===== config.mk =====
export PLATFORM = ihp-sg13g2
export DESIGN_NAME = rgb_byte_demux
export DESIGN_NICKNAME = d
export VERILOG_FILES = /design/src/rtl/rgb_byte_demux.sv
export SDC_FILE = /design/constraint.sdc
export NUM_CORES = 1
export LEC_CHECK = 0
export BUFFER_PORTS_ARGS = -buffer_cell sg13g2_buf_2
export CORE_ASPECT_RATIO = 1.25
export CORE_UTILIZATION = 55
export CTS_CLUSTER_SIZE = 7
export DETAILED_ROUTE_END_ITERATION = 10
export PLACE_DENSITY = 0.81
export SYNTH_ARGS = -nofsm -noshare
export SYNTH_HDL_FRONTEND = slang
export SYNTH_SLANG_ARGS = --single-unit

===== constraint.sdc =====
create_clock -name clk -period 1.2 [get_ports clk]
set_input_delay 0.24 -clock clk [delete_from_list [all_inputs] [get_ports clk]]
set_output_delay 0.24 -clock clk [all_outputs]
set_load 0.01 [all_outputs]

===== src/rtl/rgb_byte_demux.sv =====
// RGB byte demultiplexer: collects R, G, B bytes from a byte-serial link
// into 24-bit pixels on a registered valid/ready pixel interface, tagging
// the last pixel of each line and flagging sync-driven resynchronisation.
module rgb_byte_demux #(
    parameter int PIXELS_PER_LINE = 640,
    parameter int CNT_W           = 10
) (
    input  logic       clk,
    input  logic       rst_n,
    input  logic [7:0] Buf,
    input  logic       buf_valid,
    output logic       buf_ready,
    input  logic       sync,
    output logic       SelR,
    output logic       SelG,
    output logic       SelB,
    output logic [7:0] R,
    output logic [7:0] G,
    output logic [7:0] B,
    output logic       pix_valid,
    input  logic       pix_ready,
    output logic       eol,
    output logic       phase_err
);

    typedef enum logic [1:0] {
        PH_R = 2'd0,
        PH_G = 2'd1,
        PH_B = 2'd2
    } phase_t;

    phase_t           phase_r;
    phase_t           phase_nxt_s;
    logic [7:0]       r_stage_r;
    logic [7:0]       g_stage_r;
    logic [7:0]       r_stage_nxt_s;
    logic [7:0]       g_stage_nxt_s;
    logic [CNT_W-1:0] cnt_r;
    logic [CNT_W-1:0] cnt_nxt_s;
    logic [7:0]       r_out_r;
    logic [7:0]       g_out_r;
    logic [7:0]       b_out_r;
    logic             pix_valid_r;
    logic             pix_valid_nxt_s;
    logic             eol_r;
    logic             err_r;
    logic             err_nxt_s;
    logic             load_s;
    logic             last_s;
    logic             accept_s;
    logic             buf_ready_s;

    // Only the completing B byte can stall, and only while the output
    // register still holds a pixel that downstream has not taken.
    assign buf_ready_s = !((phase_r == PH_B) && pix_valid_r && !pix_ready);
    assign accept_s    = buf_valid && buf_ready_s;
    assign last_s      = (cnt_r == CNT_W'(PIXELS_PER_LINE - 1));

    // Phase sequencing, staging capture, counter and resync detection.
    always_comb begin
        phase_nxt_s   = phase_r;
        r_stage_nxt_s = r_stage_r;
        g_stage_nxt_s = g_stage_r;
        cnt_nxt_s     = cnt_r;
        err_nxt_s     = 1'b0;
        load_s        = 1'b0;
        if (accept_s) begin
            if (sync) begin
                // A sync byte always starts a fresh pixel and line.
                r_stage_nxt_s = Buf;
                phase_nxt_s   = PH_G;
                cnt_nxt_s     = {CNT_W{1'b0}};
                err_nxt_s     = (phase_r != PH_R);
            end else begin
                case (phase_r)
                    PH_R: begin
                        r_stage_nxt_s = Buf;
                        phase_nxt_s   = PH_G;
                    end
                    PH_G: begin
                        g_stage_nxt_s = Buf;
                        phase_nxt_s   = PH_B;
                    end
                    PH_B: begin
                        load_s      = 1'b1;
                        phase_nxt_s = PH_R;
                        if (last_s) begin
                            cnt_nxt_s = {CNT_W{1'b0}};
                        end else begin
                            cnt_nxt_s = cnt_r + CNT_W'(1);
                        end
                    end
                    default: begin
                        phase_nxt_s = PH_R;
                    end
                endcase
            end
        end else begin
            phase_nxt_s = phase_r;
        end
    end

    // Output valid: a new load keeps it set (no bubble), otherwise a
    // downstream handshake clears it.
    always_comb begin
        pix_valid_nxt_s = pix_valid_r;
        if (load_s) begin
            pix_valid_nxt_s = 1'b1;
        end else if (pix_ready) begin
            pix_valid_nxt_s = 1'b0;
        end else begin
            pix_valid_nxt_s = pix_valid_r;
        end
    end

    // Control state: phase, staging, pixel counter, valid and error pulse.
    always_ff @(posedge clk or negedge rst_n) begin
        if (!rst_n) begin
            phase_r     <= PH_R;
            r_stage_r   <= 8'h00;
            g_stage_r   <= 8'h00;
            cnt_r       <= {CNT_W{1'b0}};
            pix_valid_r <= 1'b0;
            err_r       <= 1'b0;
        end else begin
            phase_r     <= phase_nxt_s;
            r_stage_r   <= r_stage_nxt_s;
            g_stage_r   <= g_stage_nxt_s;
            cnt_r       <= cnt_nxt_s;
            pix_valid_r <= pix_valid_nxt_s;
            err_r       <= err_nxt_s;
        end
    end

    // Pixel output register: loads on B completion, otherwise holds.
    always_ff @(posedge clk or negedge rst_n) begin
        if (!rst_n) begin
            r_out_r <= 8'h00;
            g_out_r <= 8'h00;
            b_out_r <= 8'h00;
            eol_r   <= 1'b0;
        end else if (load_s) begin
            r_out_r <= r_stage_r;
            g_out_r <= g_stage_r;
            b_out_r <= Buf;
            eol_r   <= last_s;
        end else begin
            r_out_r <= r_out_r;
            g_out_r <= g_out_r;
            b_out_r <= b_out_r;
            eol_r   <= eol_r;
        end
    end

    assign buf_ready = buf_ready_s;
    assign SelR      = (phase_r == PH_R);
    assign SelG      = (phase_r == PH_G);
    assign SelB      = (phase_r == PH_B);
    assign R         = r_out_r;
    assign G         = g_out_r;
    assign B         = b_out_r;
    assign pix_valid = pix_valid_r;
    assign eol       = eol_r;
    assign phase_err = err_r;

endmodule


# Word level (Yosys, flattened, before mapping)
# Index checks and enable logic that the tools add are counted.
[word_totals] regBits=55 inputBits=13 output_inout_bits=31 word_cells=42
[op_classes] addsub=1 n_eq_ne=3 mux=14 bitwise_logic=1 reduce_logical=13
[op_table] operator="two-way mux 10 bit" n=3
[op_table] operator="two-way mux 8 bit" n=2
[op_table] operator="adder 10 x 1 -> 10 bit, second input constant" n=1
[op_table] operator="== test 10 bit, second input constant" n=1
[op_table] operator="nonzero test 2 bit" n=4
[op_table] operator="two-way mux 1 bit" n=7
[op_table] operator="case mux 2 bit (2 select lines)" n=1
[op_table] operator="AND reduction 2 bit" n=2
[op_table] operator="logical AND 1 bit" n=3
[op_table] operator="AND reduction 3 bit" n=1
[op_table] operator="== test 2 x 1 -> 1 bit, second input constant" n=1
[op_table] operator="== test 2 bit, second input constant" n=1
[op_table] operator="logical NOT 1 bit" n=2
[op_table] operator="logical NOT 2 bit" n=1
[op_table] operator="two-way mux 2 bit" n=1
[op_table] operator="inverter 1 bit" n=1

# Depth between registers and ports, before layout
# Gate-level depths: netlist (run 1).
[logic_depth] ltp_word=7 depth_mapped=7 mapped_depth_nobuf=5

# Worst setup path after synthesis (run 1)
# Ideal clock, no wire load.
[synth_timing] path_kind="input port to flip-flop" startpoint="input port sync" endpoint="register b_out_r[0] (netlist: B[0])" setup_ns=0.122 t_arrival_ns=0.941 required_ns=1.078 setup_slack_ns=0.137 stages=6 n_path_buf=3 cell_sequence="buf_4 -> nand2b_1 -> nor3_1 -> buf_4 -> buf_8 -> mux2_1"
[synth_via] elab_chain_len=2
[synth_lines] item="start, declared" line_no="13" rtl="input logic sync,"
[synth_lines] item="two-way mux 1 bit" line_no="68" rtl="if (sync) begin"
[synth_lines] item="two-way mux 1 bit" line_no="67" rtl="if (accept_s) begin"
[synth_lines] item="end signal, assigned" line_no="145" rtl="b_out_r <= Buf;"
[synth_lines] item="end signal, assigned" line_no="150" rtl="b_out_r <= b_out_r;"
[synth_lines] item="end, declared" line_no="42" rtl="logic [7:0] b_out_r;"
# No other way between the ends.
# A chain may end at the register's enable or synchronous reset.

# Worst setup path in the final report (run 1)
[layout_timing] startpoint="register phase_r[0]" endpoint="register r_out_r[7] (netlist: R[7])"
[layout_via] elab_chain_len=6 word_cells_on_any_way=8 cone_classes="eq/ne: 1; mux: 3; reduce/logical: 4"
[layout_lines] item="start, declared" line_no="32" rtl="phase_t phase_r;"
[layout_lines] item="start signal, assigned" line_no="126" rtl="phase_r <= phase_nxt_s;"
[layout_lines] item="== test 2 bit *" line_no="55, 75"
[layout_lines] item="logical AND 1 bit (2 in series)" line_no="55" rtl="assign buf_ready_s = !((phase_r == PH_B) && pix_valid_r && !pix_ready);"
[layout_lines] item="logical NOT 1 bit" line_no="55"
[layout_lines] item="logical AND 1 bit" line_no="56" rtl="assign accept_s = buf_valid && buf_ready_s;"
[layout_lines] item="two-way mux 1 bit *" line_no="67"
[layout_lines] item="end signal, assigned" line_no="143" rtl="r_out_r <= r_stage_r;"
[layout_lines] item="end signal, assigned" line_no="148" rtl="r_out_r <= r_out_r;"
[layout_lines] item="end, declared" line_no="40" rtl="logic [7:0] r_out_r;"
# Mark *: on every way between the ends. The rest lies on a longest branch, timed or not.

==> results of run 1 <==
==> report_power, final <==
group | internal [mW] | total [mW] | switching, mW
logic | 0.523 | 0.894 | 0.371
registers | 3.22 | 3.41 | 0.188
clock network | 0.279 | 0.641 | 0.361
total | 4.03 | 4.95 | 0.921
==> registers in the layout (all words and copies together), names as in the netlist <==
name,flops
B,8
G,8
R,8
cnt_r,10
eol,1
g_stage_r,8
phase_err,1
phase_r,2
pix_valid,1
r_stage_r,8
==> synthesized netlist by cell type <==
cell      number
buf_1          1
a21o_1         1
nand3b_1       2
o21ai_1       11
nor4_1         1
and3_1         4
buf_4          3
or3_2          1
nor2_1         6
a22oi_1        3
dfrbpq_1      55
a221oi_1       1
and2_1         2
nor3_2         1
nor2b_1        6
nand2_1        3
nand2b_2       1
nor3_1         4
nand3_1        2
buf_2          2
nor4_2         1
a21oi_1       11
and4_1         1
or3_1          1
nand4_1        2
nand2b_1       2
buf_8          2
or4_1          2
inv_2          1
mux2_1        45
inv_1          9
==> worst max-delay path: stages (launching register included) <==
cell	delay, ns
dfrbpq_1	0.21
nand2b_2	0.15
buf_1	0.10
nor3_1	0.11
buf_2	0.15
buf_4	0.15
mux2_1	0.17
==> cells by family after synthesis <==
logic type	synth area share (%)
muxes	18.6
DFF	61.4
and+or+nand+nor	10.1
AOI/OAI and AO/OA	5.91
buffers and inverters	3.93
==> stage by stage <==
step                      instances  utilization, %  total power [mW]  setup slack [ns]  instance area (sq um)
after global routing            263            65.6              5.18           -0.0236                   5110
final                           263            65.6              4.95            0.0372                   5110
after CTS                       261            65.3              5.00            0.0107                   5080
after detailed placement        251            63.6              4.36            0.0894                   4950
after floorplan                 187               -              3.88             0.137                   4390
after global placement          251            63.6              4.33            0.0913                   4950
==> how the worst max path moves through the flow <==
stage               cells after the start              endpoint  slack (ns)              startpoint
CTS                                     5             buf_ready        0.01  phase_r[0]$_DFFE_PN0P_
detailed placement                      7  cnt_r[5]$_DFFE_PN0P_        0.09               pix_ready
global placement                        6      R[7]$_DFFE_PN0P_        0.09                    sync
floorplan                               6      B[0]$_DFFE_PN0P_        0.14                    sync
finish                                  6      R[7]$_DFFE_PN0P_        0.04  phase_r[0]$_DFFE_PN0P_
global route                            6      R[0]$_DFFE_PN0P_       -0.02  phase_r[0]$_DFFE_PN0P_
==> placed cells by master, fill, tap and decap left out, types with 3 or more instances in the layout <==
cell type and instances:
buf_8 3, nor3_1 3, buf_4 12, inv_1 10, buf_2 48, and3_1 4, dfrbpq_1 55, a21oi_1 11
a22oi_1 3, nor2b_1 6, buf_1 20, mux2_1 45, o21ai_1 11, nand2_1 3, nor2_1 6
==> per-layer routing <==
layer / part of all wire (%) / wire (um) / track usage [%]
Metal4: 2.8 / 200 / 0
Metal3: 42 / 2950 / 10.2
Metal2: 55 / 3920 / 17.4
Metal5: 0.35 / 25 / 0
==> repair_timing <==
item	CTS	global route
endpoints found under the setup margin	0	2
setup buffers	0	2
resized for setup	0	2
==> final cells by class <==
class	instances	area, sq um	area share [%]
Sequential cell	55	2690	52.8
Clock buffer	9	131	2.56
Inverter	10	56.2	1.10
Timing Repair Buffer	74	695	13.6
Multi-Input combinational cell	114	1530	29.9
Clock inverter	1	5.44	0.107
==> flow_summary.yaml, run 1 <==
floorplanning:
  start_util_pct: 56.3
  ioPinCount: 44
  dieArea_sq_um: 15500
  die_w_um: 115
  fp.dieH_um: 135
  n_tap_cell: 0
  num_rows: 26
  coreArea_sq_um: 7780
final_layout:
  area_delta_synth_final_pct: 16.5
  n_fill_cell: 374
  num-nets-final: 277
  antenna_cells: 0
  drive_gt1_share_pct: 26.2
worst_hold_path:
  min_path_cells: 2
  holdPathEnd: "phase_r[0]$_DFFE_PN0P_"
  hold_class: "input pin to flop"
  min-delay-start: "buf_valid"
timing:
  slew-limit-headroom_pct: 88.6
  slew_viol_final: 0
  setup_violations: 0
  fin_tns_setup_ns: 0
  fin_skew_ns: 0.00606
  rsz0062_at_grt: "true"
  min_period_ns: 1.16
  min_period_over_period_pct: 96.9
  final-hold-violation-count: 0
  holdWs_ns: 0.192
  drv_fanout: 0
  worstMarginPinSlew_ns: 0.286
  clock.fmax_mhz: 860
run:
  cap_violations: 0
placed_design:
  gp_congestion: 0.482
  port_buffers: 43
  dp_hpwl_mm: 5.50
logic_synthesis:
  synthCells: 187
  synth_area_leaders: "dfrbpq_1 61%, mux2_1 19%, a21oi_1 2.3%"
  synth_area_per_cell_sq_um: 23.5
  synth-seq-cells: 55
  synth.top_cell.area_share_pct: 61.4
  synth.largest_area_cell: "dfrbpq_1"
  ys_warn_count: 1
  synth_nets: 200
  synth_area_sq_um: 4390
  synth.yosys.seq_area_share_pct: 61.4
  synth_cell_types: 31
detailed_routing:
  wirelength_mm: 7.10
  vias_per_cell: 6.34
  drc: 0
  routedWlPerCell_um: 27.0
  detail-route-antenna-nets: 0
  drtIter0Drc: 111
  vias: 1667
  firstDrtPassIters: 4
grt:
  track_usage_pct: 6.71
  antenna_found_initial: 0
  overflow: 0
  grt_pass1_vias: 1759
  grt_start_max_net_pins: 9
  grt_pass1_wl_mm: 11.3
power_and_ir_drop:
  peakVddDrop_mv: 3.67
  p_leak_nw: 199
  powerDensity_nw_per_um2: 969
critical_path:
  r2r-end: "R[7]$_DFFE_PN0P_"
  end_kind: "flop"
  arrival_ns: 1.28
  crit_required_ns: 1.32
  path_class: "flop to flop"
  worstRegToRegCells: 6
  startpoint_type: "flop"
  reg2reg_from: "phase_r[0]$_DFFE_PN0P_"
  cp_max_fo: 8
  rrSetupSlack_ns: 0.04
clock_network:
  clk_pin_slew_ns: 0.05
  cts_tree: "built"
  cts.path.max_buffers: 2
  htreeDepth: 3
  numCtsBuffers: 9
  holdBufCountCts: 0
  cts_sinks: 55
  cts_root_buffer: "buf_4"
  insertion_delay_ns: 0.23
run_status:
  outcome: "finished clean"
Note: power is estimated with default switching activity, not from simulation.
==> run 2: changes to the inputs <==
--- a/config.mk
+++ b/config.mk
@@ -6,11 +6,13 @@
 export NUM_CORES = 1
 export LEC_CHECK = 0
 export BUFFER_PORTS_ARGS = -buffer_cell sg13g2_buf_2
+export CELL_PAD_IN_SITES_DETAIL_PLACEMENT = 1
+export CELL_PAD_IN_SITES_GLOBAL_PLACEMENT = 2
 export CORE_ASPECT_RATIO = 1.25
-export CORE_UTILIZATION = 55
+export CORE_UTILIZATION = 40
 export CTS_CLUSTER_SIZE = 7
 export DETAILED_ROUTE_END_ITERATION = 10
-export PLACE_DENSITY = 0.81
+export PLACE_DENSITY_LB_ADDON = 0.1
 export SYNTH_ARGS = -nofsm -noshare
 export SYNTH_HDL_FRONTEND = slang
 export SYNTH_SLANG_ARGS = --single-unit
==> run 2 against run 1 <==
Net effect:
- register-to-register slack improved by 0.04 ns
- setup slack improved by 0.037 ns
- die area rose by 26%
- worst hold slack improved by 0.019 ns
- combinational power rose by 3.9%
- critical path type unchanged
- highest routed layer unchanged
==> flow_summary.yaml, run 2 (synthesized netlist as in run 1, its figures left out) <==
run_status:
  outcome: "finished clean"
critical_path:
  slowest_delay_ns: 0.21
  path_class: "flop to flop"
  arrival_ns: 1.24
  cp_max_fo: 6
  end_kind: "flop"
  crit_required_ns: 1.32
  startpoint_type: "flop"
  cpMostUsedCell: "a21oi_1"
  cpMaxStageDelayCell: "dfrbpq_1"
  path_cells: "nand2b_2, inv_2, a21oi_1, buf_1, buf_2, a21oi_1, mux2_1"
timing:
  slew-limit-headroom_pct: 89.0
  min_period_over_period_pct: 93.9
  clock.fmax_mhz: 888
  setup_violations: 0
  drv_fanout: 0
  worstMarginPinSlew_ns: 0.276
  fin_skew_ns: 0.00565
  min_period_ns: 1.13
  slew_viol_final: 0
  final-hold-violation-count: 0
final_layout:
  postLayoutCoreUtil_pct: 49.1
  stdcell_area_sq_um: 5190
  top_register: "cnt_r"
  num-nets-final: 286
  drive_gt1_share_pct: 26.5
  antenna_cells: 0
  area_delta_synth_final_pct: 18.3
  largest_reg_flops: 10
  n_fill_cell: 677
  final_cell_mix: "55 x dfrbpq_1, 50 x buf_2, 45 x mux2_1"
  layout_commonest_cell: "dfrbpq_1"
clock_network:
  clk_pin_slew_ns: 0.05
  insertion_delay_ns: 0.23
  cts_sinks: 55
  cts_root_buffer: "buf_4"
  htreeDepth: 3
  cts.path.max_buffers: 2
  cts_tree: "built"
  numCtsBuffers: 9
power_and_ir_drop:
  pwr-share-clk_pct: 13.1
  internal_power_mw: 4.03
  sequentialPowerShare_pct: 68.2
  p_sw_share_pct: 19.1
  p_comb_share_pct: 18.6
  power_mw: 4.99
  powerDensity_nw_per_um2: 961
  peakVddDrop_mv: 5.85
  p_leak_nw: 345
  switchingPower_uw: 952
grt:
  grt_pass1_wl_mm: 12.8
  grt_start_max_net_pins: 9
  grt_pass1_vias: 1838
  overflow: 0
  antenna_found_initial: 0
  track_usage_pct: 5.88
detailed_routing:
  drc: 0
  vias: 1683
  routedWlPerCell_um: 29.6
  firstDrtPassIters: 4
  vias_per_cell: 6.19
  drtIter0Drc: 81
  wirelength_mm: 8.04
  detail-route-antenna-nets: 0
placed_design:
  gp_congestion: 0.475
  dp_hpwl_mm: 6.41
  port_buffers: 43
  dpl_cell_area_sq_um: 5010
run:
  cap_violations: 0
floorplanning:
  start_util_pct: 41.5
  coreArea_sq_um: 10600
  fp.dieH_um: 152
  dieArea_sq_um: 19600
  num_rows: 30
  die_w_um: 129
  n_tap_cell: 0
  ioPinCount: 44
worst_hold_path:
  hold_class: "input pin to flop"
## run 2: changes by cell type in the layout (fill, tap and decap cells not counted)
cell,change
buf_1,+7
buf_2,+2
buf_4,-1
buf_8,+1
nor2b_1,-1
nor2b_2,+1
## run 2: per-layer routing
layer	global-route usage (%)	up-vias	wire (um)
Metal5	0	-	6
Metal1	-	890	-
Metal2	16.2	770	4820
Metal4	0	2	61
Metal3	8.09	21	3160
## run 2: worst max-delay path, delay by kind of cell (launching register included)
family,cells,cell delay [ns]
buffers and inverters,3,0.34
AO/OA/AOI/OAI,2,0.19
flip-flops,1,0.21
multiplexers,1,0.14
AND/OR/NAND/NOR,1,0.13
## run 2: through the flow
step | setup TNS, ns | cells | setup slack [ns] | hold slack, ns
5_1_grt | -0.0144 | 272 | -0.00565 | 0.190
2_1_floorplan | 0 | 187 | 0.137 | 0.286
4_1_cts | 0 | 269 | 0.0298 | 0.192
3_3_place_gp | 0 | 259 | 0.0360 | 0.307
6_report | 0 | 272 | 0.0738 | 0.211
3_5_place_dp | 0 | 259 | 0.0314 | 0.309
## run 2: worst paths after layout
| kind | startpoint | end | slack [ns] | depth (start not counted) |
|---|---|---|---|---|
| hold / removal | buf_valid | phase_r[0]$_DFFE_PN0P_ | 0.21 | 2 |
| max in group asynchronous | rst_n | g_stage_r[3]$_DFFE_PN0P_ | 0.60 | 3 |
| min in group asynchronous | rst_n | cnt_r[7]$_DFFE_PN0P_ | 0.28 | 1 |
| setup reg to reg | phase_r[0]$_DFFE_PN0P_ | cnt_r[2]$_DFFE_PN0P_ | 0.07 | 7 |
| setup / recovery | phase_r[0]$_DFFE_PN0P_ | cnt_r[2]$_DFFE_PN0P_ | 0.07 | 7 |
| hold reg to reg | g_stage_r[2]$_DFFE_PN0P_ | G[2]$_DFFE_PN0P_ | 0.32 | 1 |
## run 2: area by class of cell
cell class	instances	area, sq um	share of cell area [%]
Timing Repair Buffer	83	773	14.9
Clock buffer	9	131	2.52
Sequential cell	55	2690	51.9
Inverter	10	56.2	1.08
Multi-Input combinational cell	114	1530	29.5
Clock inverter	1	5.44	0.105
## run 2: repair_timing
item,CTS,global route
resized for setup,0,5
endpoints found under the setup margin,0,18
setup buffers,0,3
hold buffers,0,0
## run 2: power groups by stage
| stage | clock [mW] | combinational, mW | sequential (mW) |
|---|---|---|---|
| after detailed placement | 0 | 0.946 | 3.45 |
| final | 0.655 | 0.929 | 3.40 |
| after CTS | 0.688 | 0.955 | 3.41 |
| after global placement | 0 | 0.925 | 3.43 |
| after floorplan | 0 | 0.394 | 3.48 |
| after global routing | 0.760 | 1.02 | 3.45 |
